==> src/rtl/hazard_pkg.sv <==
// Shared types for the hazard/forwarding scoreboard.
// A stage record describes one in-flight instruction slot.
package hazard_pkg;

    localparam int MAX_REG_W = 8;
    localparam int REC_W     = MAX_REG_W + 3;

    localparam logic [1:0] FWD_RF    = 2'b00;
    localparam logic [1:0] FWD_EXMEM = 2'b01;
    localparam logic [1:0] FWD_MEMWB = 2'b10;

    typedef struct packed {
        logic                 v;
        logic [MAX_REG_W-1:0] rd;
        logic                 wr;
        logic                 load;
    } stage_rec_t;

    function automatic logic rec_hit(
        input stage_rec_t           r,
        input logic [MAX_REG_W-1:0] src,
        input logic                 used
    );
        return r.v & r.wr & used & (r.rd == src);
    endfunction

endpackage

==> src/rtl/hazard_scoreboard_src_match.sv <==
// Per-source hazard check against the EX/MEM/WB shadow records.
// Produces the stall request and the EX operand select for one source.
module hzd_src_match
    import hazard_pkg::*;
#(
    parameter bit FWD_EN    = 1'b1,
    parameter bit RF_BYPASS = 1'b1
) (
    input  logic [MAX_REG_W-1:0] src_i,
    input  logic                 used_i,
    input  logic [REC_W-1:0]     ex_i,
    input  logic [REC_W-1:0]     mem_i,
    input  logic [REC_W-1:0]     wb_i,
    output logic                 stall_o,
    output logic [1:0]           fwd_sel_o
);

    stage_rec_t ex;
    stage_rec_t mem;
    stage_rec_t wb;
    logic       hit_ex;
    logic       hit_mem;
    logic       hit_wb;
    logic       unused_load;

    assign ex          = stage_rec_t'(ex_i);
    assign mem         = stage_rec_t'(mem_i);
    assign wb          = stage_rec_t'(wb_i);
    assign unused_load = mem.load ^ wb.load;

    assign hit_ex  = rec_hit(ex, src_i, used_i);
    assign hit_mem = rec_hit(mem, src_i, used_i);
    assign hit_wb  = rec_hit(wb, src_i, used_i);

    always_comb begin
        stall_o = (hit_ex & ex.load)
                | (!FWD_EN & (hit_ex | hit_mem))
                | (!RF_BYPASS & hit_wb);
        fwd_sel_o = FWD_RF;
        // youngest writer takes priority when EX and MEM share rd
        if (FWD_EN && hit_ex && !ex.load) begin
            fwd_sel_o = FWD_EXMEM;
        end else if (FWD_EN && hit_mem) begin
            fwd_sel_o = FWD_MEMWB;
        end
    end

endmodule

==> src/rtl/hazard_scoreboard.sv <==
// Hazard/forwarding unit: tracks in-flight writers in a shadow pipeline
// and decides stall / forward / RF read for the instruction in ID.
module hazard_scoreboard
    import hazard_pkg::*;
#(
    parameter int REG_W     = 3,
    parameter bit FWD_EN    = 1'b1,
    parameter bit RF_BYPASS = 1'b1,
    parameter int CNT_W     = 16
) (
    input  logic             clk,
    input  logic             rst_n,
    input  logic             id_valid,
    input  logic [REG_W-1:0] id_rs,
    input  logic             id_rs_used,
    input  logic [REG_W-1:0] id_rt,
    input  logic             id_rt_used,
    input  logic [REG_W-1:0] id_rd,
    input  logic             id_wr,
    input  logic             id_load,
    input  logic             mem_stall,
    input  logic             flush,
    output logic             stall_id,
    output logic [1:0]       fwd_a_sel,
    output logic [1:0]       fwd_b_sel,
    output logic [CNT_W-1:0] stall_cnt
);

    stage_rec_t       ex_q, ex_d;
    stage_rec_t       mem_q, mem_d;
    stage_rec_t       wb_q, wb_d;
    stage_rec_t       issue;
    logic [1:0]       fwd_a_q, fwd_a_d;
    logic [1:0]       fwd_b_q, fwd_b_d;
    logic [CNT_W-1:0] cnt_q, cnt_d;
    logic             stall_a, stall_b;
    logic [1:0]       sel_a, sel_b;
    logic             advance;

    hzd_src_match #(
        .FWD_EN    (FWD_EN),
        .RF_BYPASS (RF_BYPASS)
    ) u_match_rs (
        .src_i     (MAX_REG_W'(id_rs)),
        .used_i    (id_rs_used),
        .ex_i      (ex_q),
        .mem_i     (mem_q),
        .wb_i      (wb_q),
        .stall_o   (stall_a),
        .fwd_sel_o (sel_a)
    );

    hzd_src_match #(
        .FWD_EN    (FWD_EN),
        .RF_BYPASS (RF_BYPASS)
    ) u_match_rt (
        .src_i     (MAX_REG_W'(id_rt)),
        .used_i    (id_rt_used),
        .ex_i      (ex_q),
        .mem_i     (mem_q),
        .wb_i      (wb_q),
        .stall_o   (stall_b),
        .fwd_sel_o (sel_b)
    );

    assign advance = ~mem_stall;

    always_comb begin
        stall_id = id_valid & ~flush & (stall_a | stall_b);

        issue      = '0;
        issue.v    = id_valid & ~stall_id & ~flush;
        if (issue.v) begin
            issue.rd   = MAX_REG_W'(id_rd);
            issue.wr   = id_wr;
            issue.load = id_load;
        end

        ex_d    = ex_q;
        mem_d   = mem_q;
        wb_d    = wb_q;
        fwd_a_d = fwd_a_q;
        fwd_b_d = fwd_b_q;
        cnt_d   = cnt_q;

        if (advance) begin
            wb_d    = mem_q;
            mem_d   = ex_q;
            ex_d    = issue;
            fwd_a_d = issue.v ? sel_a : FWD_RF;
            fwd_b_d = issue.v ? sel_b : FWD_RF;
        end
        // a redirect kills EX even while memory holds the pipe
        if (flush) begin
            ex_d = '0;
        end

        if (stall_id && advance && (cnt_q != '1)) begin
            cnt_d = cnt_q + CNT_W'(1);
        end
    end

    always_ff @(posedge clk or negedge rst_n) begin
        if (!rst_n) begin
            ex_q    <= '0;
            mem_q   <= '0;
            wb_q    <= '0;
            fwd_a_q <= FWD_RF;
            fwd_b_q <= FWD_RF;
            cnt_q   <= '0;
        end else begin
            ex_q    <= ex_d;
            mem_q   <= mem_d;
            wb_q    <= wb_d;
            fwd_a_q <= fwd_a_d;
            fwd_b_q <= fwd_b_d;
            cnt_q   <= cnt_d;
        end
    end

    assign fwd_a_sel = fwd_a_q;
    assign fwd_b_sel = fwd_b_q;
    assign stall_cnt = cnt_q;

endmodule

==> config.mk <==
export PLATFORM = ihp-sg13g2
export DESIGN_NAME = hazard_scoreboard
export DESIGN_NICKNAME = d
export VERILOG_FILES = /design/src/rtl/hazard_pkg.sv /design/src/rtl/hazard_scoreboard_src_match.sv /design/src/rtl/hazard_scoreboard.sv
export SDC_FILE = /design/constraint.sdc
export NUM_CORES = 1
export LEC_CHECK = 0
export ABC_AREA = 1
export BUFFER_PORTS_ARGS = -buffer_cell sg13g2_buf_2
export CAP_MARGIN = 20
export CORE_ASPECT_RATIO = 0.9
export CORE_MARGIN = 17
export CORE_UTILIZATION = 59
export DETAILED_ROUTE_END_ITERATION = 8
export PLACE_DENSITY = 0.95
export SLEW_MARGIN = 20
export SYNTH_ARGS = -nofsm -noshare
export SYNTH_HDL_FRONTEND = slang
export SYNTH_SLANG_ARGS = --single-unit
==> constraint.sdc <==
create_clock -name clk -period 2.3 [get_ports clk]
set_input_delay 0.115 -clock clk [delete_from_list [all_inputs] [get_ports clk]]
set_output_delay 0.115 -clock clk [all_outputs]
set_load 0.02 [all_outputs]
==> results.md, run 1 <==
- Max-fanout violation count: 0
- Root buffer cell: buf_4
- Sequential area share after synthesis: 50.1%
- Post-CTS sizing: 0
- Yosys warns: 1
- Metal2 Usage GRT: 20.1%
- Initial Utilization: 63.0%
- WS Path Type: reg2reg
- Largest family of logic cells by synthesized area: simple AND/OR/NAND/NOR gates
- Clock Latency Late Sink: 220 ps
- Peak VDD IR: 2970 uV
- CTS tree: built
- Total chip power: ~1.0 mW
- Syn-to-layout area delta: 16.2%
- Final std cells w/o fill: around 240
- CP cell instances: nand2_2 > nor3_2 > nand4_1 > nor3_2 > nand3_1 > nor2b_2 > nand4_1 > nand2_2 > buf_1 > nand3_1 > nand2_1
- TritonCTS sink count: 31
- Antenna fix cells: 0
- H-tree depth: 3
- First-pass GRT wire length: 8910 um
- Final #Nets: roughly 260
- Mux cell area share after synthesis: around 1.2%
- Detail Route Antenna Nets: 0
- Metal3 track demand over resource: roughly a tenth
- Row count: 17
- Well Taps: 0
- Starting DRT DRC Count: 82
- Drt pass-1 iters: 4
- Layout cell share with drive strength beyond 1: between 20 and 25%
- Tcrit/Tclk final: between 80% and 90%
- Post-synthesis register bit count: 31
- Leak: 99.2 nW
- Post-synthesis xor/xnor area fraction: 9.58%
- Hold Crit Class: in2reg
- Worst Setup End Kind: register
- Longest Clk Path Bufs: 2
- Final Critical Period: 2040 ps
- CTS Hold Bufs: 0
- RSZ-0062 raised after global routing: false
- Max Freq: 0.490 GHz
- Power per cell area: 297 nW/um^2
- CP peak stage delay: around 240 ps
- Simple-Gate Fraction of Synth Area: a little over a quarter
- Via-to-Cell Ratio: about 6.0
- Final hold violations: 0
- Hold WS: 67.8 ps
- IO Port Bufs: 38
- Mean routed wirelength per cell: 22.8 um
- Max-cap viol count: 0
- Largest net degree at the start of global routing: 9
- Slowest CP cell: dfrbpq_1
- Netlist Area Pre-Place: around 3000 sq um
- Setup slack, reg-to-reg: 260 ps
- CP Launch Type: register
- Post-route setup TNS: 0 ps
- Required time of the critical path: roughly 2400 ps
- Global placement routability congestion: 0.492
- Post-Syn Nets: roughly 210
- Count of unique library cells instantiated by Yosys: 21
- Initial antenna violation count: 0
- Worst path bufs/invs: 1
- Final HPWL DP: about 4300 um
- Setup Viol. Count Final: 0
- Post-CTS Setup Bufs: 0
- Final max-slew violation count: 0
- Status: finished clean
- Ports: 39
- Num CTS Buffers: 9
- Global route total overflow: 0
- Fill count: 225
- Arrival time at the worst endpoint: between 2000 and 2500 ps
- Crit path max-delay family: simple AND/OR/NAND/NOR gates
- Die width: around 110 um
- Placed cell count: between 200 and 250
- Vias: 1476
- Total Routed Length: 5570 um
- GR Util Metal4: 0%
- Register clock-pin slew on the reported worst setup and hold paths: 40 ps
- GRT Util Overall: 7.31%
- CP Max Fanout: 8
- Die Ht: 102 um
- Core area: a little under 5000 sq um
- Setup Skew: 4.87 ps
- Number of global-route vias before repair: around 1.4k
- DRC Markers: 0
- Die footprint: between 10000 and 15000 sq um
- Worst Max-Slew Pin Slew: 411 ps
- Slew HR: 83.6%
- Most Crowded Layer GR: Metal2
- Syn Area/Cell: between 15 and 20 sq um
- Compound-Gate Fraction of Synth Area: approximately 6.3%
- Post-synthesis cell count: 191
- Final Core Density: between 70% and 80%
==> where the power goes <==
group          total [mW]  internal, mW  switching, mW
sequential          0.743         0.737        0.00544
clock               0.261         0.144          0.117
combinational      0.0435        0.0197         0.0238
==> area by class of cell <==
class,instances,area (sq um),share of cell area (%)
Sequential cell,31,1520,43.1
Inverter,18,98.0,2.78
Clock buffer,9,131,3.71
Timing Repair Buffer,49,425,12.0
Multi-Input combinational cell,136,1350,38.2
Clock inverter,1,5.44,0.154
==> through the flow <==
| stage | area (sq um) | worst slack, ps |
|---|---|---|
| 2_1_floorplan | 3030 | 623 |
| 3_3_place_gp | 3380 | 316 |
| 3_5_place_dp | 3380 | 236 |
| 4_1_cts | 3520 | 198 |
| 5_1_grt | 3520 | 21.2 |
| 6_report | 3520 | 261 |
==> tightest hold or removal path: cells and delay by family <==
family | cells | cell delay, ps
AND/OR/NAND/NOR | 1 | 40
AO/OA/AOI/OAI | 1 | 40
buffers and inverters | 1 | 60
==> flip-flops by register name (all words and copies together) (netlist names) <==
signal / flops
stall_cnt: 16
ex_q: 6
mem_q: 5
fwd_a_sel: 2
fwd_b_sel: 2
==> cells by family (layout without fill, tap and decap cells) <==
kind of cell,count (synthesis),in the layout
simple gates,93,93
buf+inv,24,77
mux,2,2
flops,31,31
compound gates,21,21
xor+xnor,20,20
==> synth_stat cells <==
| cell | instances | area share (%) |
|---|---|---|
| nand3_1 | 37 | 11 |
| dfrbpq_1 | 31 | 50 |
| nand2_1 | 29 | 6.9 |
| inv_1 | 18 | 3.2 |
| o21ai_1 | 17 | 5.1 |
| xor2_1 | 14 | 6.7 |
| nor2_1 | 6 | 1.4 |
| nor2b_1 | 6 | 1.8 |
| xnor2_1 | 6 | 2.9 |
| a21oi_1 | 4 | 1.2 |
| nand4_1 | 4 | 1.4 |
| nor3_2 | 4 | 2.2 |
| buf_1 | 3 | 0.72 |
| nor4_1 | 3 | 1.1 |
| mux2_1 | 2 | 1.2 |
| nand2_2 | 2 | 0.72 |
| buf_2 | 1 | 0.30 |
| buf_4 | 1 | 0.48 |
| buf_8 | 1 | 0.78 |
| nor2b_2 | 1 | 0.42 |
| nor3_1 | 1 | 0.30 |
==> path summary, 6_finish.rpt <==
kind	startpoint	depth (start not counted)	end
setup / recovery	stall_cnt[0]	11	stall_cnt[13]
hold / removal	id_rd[0]	3	ex_q[2]
setup reg to reg	stall_cnt[0]	11	stall_cnt[13]
hold reg to reg	fwd_a_sel[1]	2	fwd_a_sel[1]
max in group asynchronous	rst_n	3	stall_cnt[7]
min in group asynchronous	rst_n	1	stall_cnt[2]
==> routing by layer <==
layer   vias up  wire [um]  share of wire, %
Metal5        -          0                 0
Metal4        0        262               4.7
Metal3       50       2380                43
Metal2      653       2930                53
Metal1      773          -                 -
==> layout by cell type, fill, tap and decap left out <==
cell       n
a21oi_1    4
buf_1     11
buf_2     38
buf_4      9
dfrbpq_1  31
inv_1     19
mux2_1     2
nand2_1   29
nand2_2    2
nand3_1   37
nand4_1    4
nor2_1     6
nor2b_1    6
nor2b_2    1
nor3_1     1
nor3_2     4
nor4_1     3
o21ai_1   17
xnor2_1    6
xor2_1    14
(Power assumes the default switching activity.)
==> run 2: changes to the inputs <==
--- a/config.mk
+++ b/config.mk
@@ -8,7 +8,6 @@
 export ABC_AREA = 1
 export BUFFER_PORTS_ARGS = -buffer_cell sg13g2_buf_2
 export CAP_MARGIN = 20
-export CORE_ASPECT_RATIO = 0.9
 export CORE_MARGIN = 17
 export CORE_UTILIZATION = 59
 export DETAILED_ROUTE_END_ITERATION = 8
==> results.md, run 2 (synthesis results as in run 1) <==
- TritonCTS sink count: 31 (unchanged)
- Row count: 18 (+1)
- DRC Markers: 0 (unchanged)
- Max-fanout violation count: 0 (unchanged)
- Setup Skew: 5.15 ps (+0.284 ps)
- Max Freq: 0.474 GHz (-3.4%)
- Vias: 1476 (unchanged)
- Initial Utilization: 62.7% (-0.28 points)
- Final #Nets: 265 (+0.76%)
- Required time of the critical path: 2400 ps (about the same)
- Power per cell area: 295 nW/um^2 (-0.68%)
- Worst path bufs/invs: 1 (unchanged)
- Slowest CP cell: nand4_1
- Die Ht: 106 um (+3.6%)
- Slew HR: 86.6% (+3.0 points)
- GRT Util Overall: 7.34% (+0.037 points)
- Leak: 102 nW (+3.2%)
- First-pass GRT wire length: 8940 um (+0.33%)
- Crit path max-delay family: simple AND/OR/NAND/NOR gates
- CP peak stage delay: 270 ps (+30 ps)
- Core area: 4830 sq um (+0.45%)
- Fill count: 213 (-5.3%)
- Total Routed Length: 5590 um (+0.27%)
- Arrival time at the worst endpoint: 2210 ps (+70 ps)
- Syn-to-layout area delta: 16.9%
- Number of global-route vias before repair: 1440 (+0.42%)
- Placed cell count: 233 (unchanged)
- Via-to-Cell Ratio: 6.00 (-0.81%)
- Final Cell Area: 3550 sq um (+0.62%)
- Ports: 39 (unchanged)
- Longest Clk Path Bufs: 2 (unchanged)
- Final Critical Period: 2110 ps (+70.8 ps)
- Register area: 1520 sq um (unchanged)
- Die width: 106 um (-3.5%)
- Post-route setup TNS: 0 ps (unchanged)
- RSZ-0062 raised after global routing: false
- CP cell instances: nand2_2 > nor3_2 > nand4_1 > nor3_2 > nand3_1 > nor2b_2 > nand4_1 > nand2_2 > buf_1 > nand3_1 > nand2_1
- Die footprint: 11200 sq um (about the same)
- Global placement routability congestion: 0.529 (+7.5%)
- Global route total overflow: 0 (unchanged)
- Well Taps: 0 (unchanged)
- Commonest non-fill, non-tap cell in the layout: buf_2
- Detail Route Antenna Nets: 0 (unchanged)
- Most frequent cells in the layout: buf_2 (38), nand3_1 (37), dfrbpq_1 (31), nand2_1 (29), inv_1 (19)
- Setup Viol. Count Final: 0 (unchanged)
- Tcrit/Tclk final: 91.7% (+3.1 points)
- CTS tree: built
- Worst Setup End Kind: register
- Largest net degree at the start of global routing: 9 (unchanged)
- Final hold violations: 0 (unchanged)
- Final max-slew violation count: 0 (unchanged)
- Number of flip-flops in the largest register: 16 (unchanged)
- Peak VDD IR: 4610 uV (+55%)
- CTS Hold Bufs: 0 (unchanged)
- Starting DRT DRC Count: 36 (-56%)
- CP Launch Type: register
- Post-CTS sizing: 0 (unchanged)
- Mean routed wirelength per cell: 22.7 um (-0.55%)
- Hold Crit Class: in2reg
- H-tree depth: 3 (unchanged)
- CP Max Fanout: 8 (unchanged)
- Worst Max-Slew Pin Slew: 336 ps (-74.4 ps)
- WS Path Type: reg2reg
- Dpl cell area: 3380 sq um (unchanged)
- Final HPWL DP: 4190 um (-2.2%)
- Root buffer cell: buf_4
- Clock Latency Late Sink: 220 ps (about the same)
- Initial antenna violation count: 0 (unchanged)
- Status: finished clean
- Antenna fix cells: 0 (unchanged)
- Num CTS Buffers: 9 (unchanged)
- Area of the multi-input gates: 1350 sq um (unchanged)
- IO Port Bufs: 38 (unchanged)
- Max-cap viol count: 0 (unchanged)
- Register clock-pin slew on the reported worst setup and hold paths: 40 ps (about the same)
- Drt pass-1 iters: 4 (unchanged)
- Layout cell share with drive strength beyond 1: 22.4% (+0.23 points)
- Final std cells w/o fill: 246 (+0.82%)
run 2: changes by cell type in the layout (fill, tap and decap cells not counted):
cell | before | now
buf_4 | 9 | 10
buf_1 | 11 | 12
run 2: worst reg2reg max path, delay by kind of cell, from the launching register on:
kind	cells	stage delay, ps
buffers and inverters	1	180
AND/OR/NAND/NOR	10	1570
flip-flops	1	240
run 2: final cells by class:
class	instances	area share, %
multi-input combinational	136	38.0
inverter	18	2.76
clock buffer	9	3.68
timing repair buffer	51	12.6
clock inverter	1	0.154
sequential	31	42.8
run 2: per-stage QoR:
step	utilization, %	setup WS [ps]	total power [mW]	hold WS, ps
6_report	73.3	190	1.05	68.4
5_1_grt	73.3	33.9	1.08	49.9
4_1_cts	72.7	195	1.05	60.3
3_5_place_dp	69.9	211	0.793	281
3_3_place_gp	69.9	320	0.792	279
2_1_floorplan	-	623	0.769	212
run 2: layer usage:
metal / GRT usage [%] / vias to the layer above / wire length (um)
Metal3: 10.3 / 38 / 2310
Metal5: 0 / - / 0
Metal1: - / 775 / -
Metal4: 0 / 0 / 132
Metal2: 20.4 / 663 / 3140
run 2: repair_timing:
| action | 4_1_cts | 5_1_grt |
|---|---|---|
| setup buffers | 0 | 3 |
| hold endpoints to repair | 0 | 0 |
| endpoints found under the setup margin | 0 | 2 |
run 2: path summary, 6_finish.rpt:
kind | endpoint | slack (ps) | from | depth (start not counted)
max in group asynchronous | stall_cnt[8] | 1700 | rst_n | 3
worst max register to register | stall_cnt[0] | 190 | stall_cnt[0] | 11
worst min-delay path | ex_q[0] | 70 | id_load | 3
min in group asynchronous | stall_cnt[3] | 90 | rst_n | 1
worst min register to register | fwd_b_sel[0] | 290 | fwd_b_sel[0] | 2
worst max-delay path | stall_cnt[0] | 190 | stall_cnt[0] | 11
run 2: power breakdown:
group | internal [mW] | switching, mW | total [mW]
Combinational | 0.0197 | 0.0233 | 0.0431
Clock | 0.144 | 0.117 | 0.261
Sequential | 0.737 | 0.00566 | 0.743
==> run 3: changes to the inputs <==
--- a/config.mk
+++ b/config.mk
@@ -9,9 +9,9 @@
 export BUFFER_PORTS_ARGS = -buffer_cell sg13g2_buf_2
 export CAP_MARGIN = 20
 export CORE_MARGIN = 17
-export CORE_UTILIZATION = 59
+export CORE_UTILIZATION = 49
 export DETAILED_ROUTE_END_ITERATION = 8
-export PLACE_DENSITY = 0.95
+export PLACE_DENSITY = 0.85
 export SLEW_MARGIN = 20
 export SYNTH_ARGS = -nofsm -noshare
 export SYNTH_HDL_FRONTEND = slang
==> constraint.sdc (replaced) <==
create_clock -name clk -period 1.8 [get_ports clk]
set_input_delay 0.09 -clock clk [delete_from_list [all_inputs] [get_ports clk]]
set_output_delay 0.09 -clock clk [all_outputs]
set_load 0.02 [all_outputs]
==> results.md, run 3 (synthesis results as in run 1) <==
- Status: finished clean
- Core area: 5910 sq um (+22%)
- Drt pass-1 iters: 4 (unchanged)
- Max-cap viol count: 0 (unchanged)
- Hold WS: 42.3 ps (-26.1 ps)
- Arrival time at the worst endpoint: 1790 ps (-420 ps)
- Starting DRT DRC Count: 64 (+78%)
- Leak: 161 nW (+58%)
- Peak VDD IR: 3170 uV (-31%)
- Final HPWL DP: 4470 um (+6.6%)
- TritonCTS sink count: 31 (unchanged)
- First-pass GRT wire length: 8870 um (-0.81%)
- Vias: 1463 (-0.88%)
- IO Port Bufs: 38 (unchanged)
- Initial Utilization: 51.3% (-11 points)
- Dpl cell area: 3420 sq um (+1.3%)
- Final hold violations: 0 (unchanged)
- Final #Nets: 275 (+3.8%)
- Die width: 113 um (+6.6%)
- Worst Max-Slew Pin Slew: 258 ps (-78.1 ps)
- Detail Route Antenna Nets: 0 (unchanged)
- Largest net degree at the start of global routing: 9 (unchanged)
- Worst r2r src: stall_cnt[2]
- Row count: 20 (+2)
- Final Cell Area: 3620 sq um (+2.0%)
- Via-to-Cell Ratio: 5.71 (-4.8%)
- Die footprint: 12700 sq um (+14%)
- Num CTS Buffers: 9 (unchanged)
- H-tree depth: 3 (unchanged)
- Hold Path Sink: ex_q[1]
- Layout cell share with drive strength beyond 1: 22.7% (+0.30 points)
- Max Freq: 0.589 GHz (+24%)
- Final Critical Period: 1700 ps (-413 ps)
- Well Taps: 0 (unchanged)
- Max-fanout violation count: 0 (unchanged)
- Initial antenna violation count: 0 (unchanged)
- CTS Hold Bufs: 0 (unchanged)
- Mean routed wirelength per cell: 22.0 um (-3.0%)
- RSZ-0062 raised after global routing: true
- Root buffer cell: buf_4
- Global placement routability congestion: 0.492 (-6.9%)
- Clock Latency Late Sink: 220 ps (about the same)
- Worst Reg-to-Reg Cells: 10 (-1)
- Power per cell area: 370 nW/um^2 (+25%)
- Commonest non-fill, non-tap cell in the layout: buf_2
- Hold Crit Class: in2reg
- GRT Util Overall: 6.49% (-0.85 points)
- CTS tree: built
- Antenna fix cells: 0 (unchanged)
- Tcrit/Tclk final: 94.3% (+2.5 points)
- CP Max Fanout: 5 (-3)
- Hold depth: 3 (unchanged)
- WS Path Type: reg2reg
- Register clock-pin slew on the reported worst setup and hold paths: 40 ps (about the same)
- Worst Setup End Kind: register
- Number of flip-flops in the largest register: 16 (unchanged)
- Total Routed Length: 5640 um (+0.89%)
- Ports: 39 (unchanged)
- Hold path start: id_wr
- Required time of the critical path: 1890 ps (-510 ps)
- Setup Viol. Count Final: 0 (unchanged)
- Number of global-route vias before repair: 1524 (+5.8%)
- Slew HR: 89.7% (+3.1 points)
- Most frequent cells in the layout: buf_2 (40), nand3_1 (37), nand2_1 (29), dfrbpq_1 (29), buf_1 (21)
- Fill count: 314 (+47%)
- Post-route setup TNS: 0 ps (unchanged)
- Setup slack, reg-to-reg: 100 ps (-90 ps)
- Die Ht: 113 um (+6.6%)
- DRC Markers: 0 (unchanged)
- Setup Skew: 3.74 ps (-1.41 ps)
- Final max-slew violation count: 0 (unchanged)
- Syn-to-layout area delta: 19.3%
- Longest Clk Path Bufs: 2 (unchanged)
- R2r endpoint: stall_cnt[10]
- Total chip power: 1.34 mW (+28%)
- Global route total overflow: 0 (unchanged)
- CP Launch Type: register
run 3: area by class of cell:
type	instances	area (sq um)	share of cell area, %
clock buffer	9	131	3.61
clock inverter	1	5.44	0.150
inverter	18	98.0	2.71
multi-input combinational	136	1350	37.2
sequential	31	1520	42.1
timing repair buffer	61	515	14.2
run 3: stage by stage:
step	utilization, %	setup slack, ps	std cells
6_report	61.2	103	256
5_1_grt	61.2	-43.2	256
4_1_cts	60.2	10.6	249
3_5_place_dp	57.9	20.0	239
3_3_place_gp	57.9	183	239
2_1_floorplan	-	123	191
run 3: per-layer routing:
metal | track usage [%] | vias up | routed length (um)
Metal1 | - | 794 | -
Metal4 | 0 | 0 | 120
Metal3 | 9.93 | 27 | 2420
Metal2 | 16.9 | 642 | 3090
Metal5 | 0 | - | 0
run 3: power breakdown:
group	switching [mW]	internal, mW
sequential	0.00695	0.942
clock	0.152	0.184
combinational	0.0285	0.0249
run 3: worst max-delay path: stages (launching register included):
cell and delay (ps):
dfrbpq_1 220, inv_1 70, nor3_2 110, nand4_1 220, nor3_2 180, nand4_1 190
nor3_2 150, nand3_1 160, buf_1 150, nand3_1 50, nand2_1 60
run 3: worst max path at each step:
stage / startpoint / end / slack (ps)
after floorplan: stall_cnt[0] / stall_cnt[9] / 120
after global placement: stall_cnt[0] / stall_cnt[6] / 180
after detailed placement: stall_cnt[0] / stall_cnt[11] / 20
after CTS: stall_cnt[0] / stall_cnt[11] / 10
after global routing: stall_cnt[2] / stall_cnt[1] / -40
final: stall_cnt[2] / stall_cnt[10] / 100
run 3: timing repair:
| action | in CTS | in global routing |
|---|---|---|
| setup buffers | 0 | 7 |
| gates resized for setup | 0 | 4 |
| endpoints found under the setup margin | 0 | 14 |
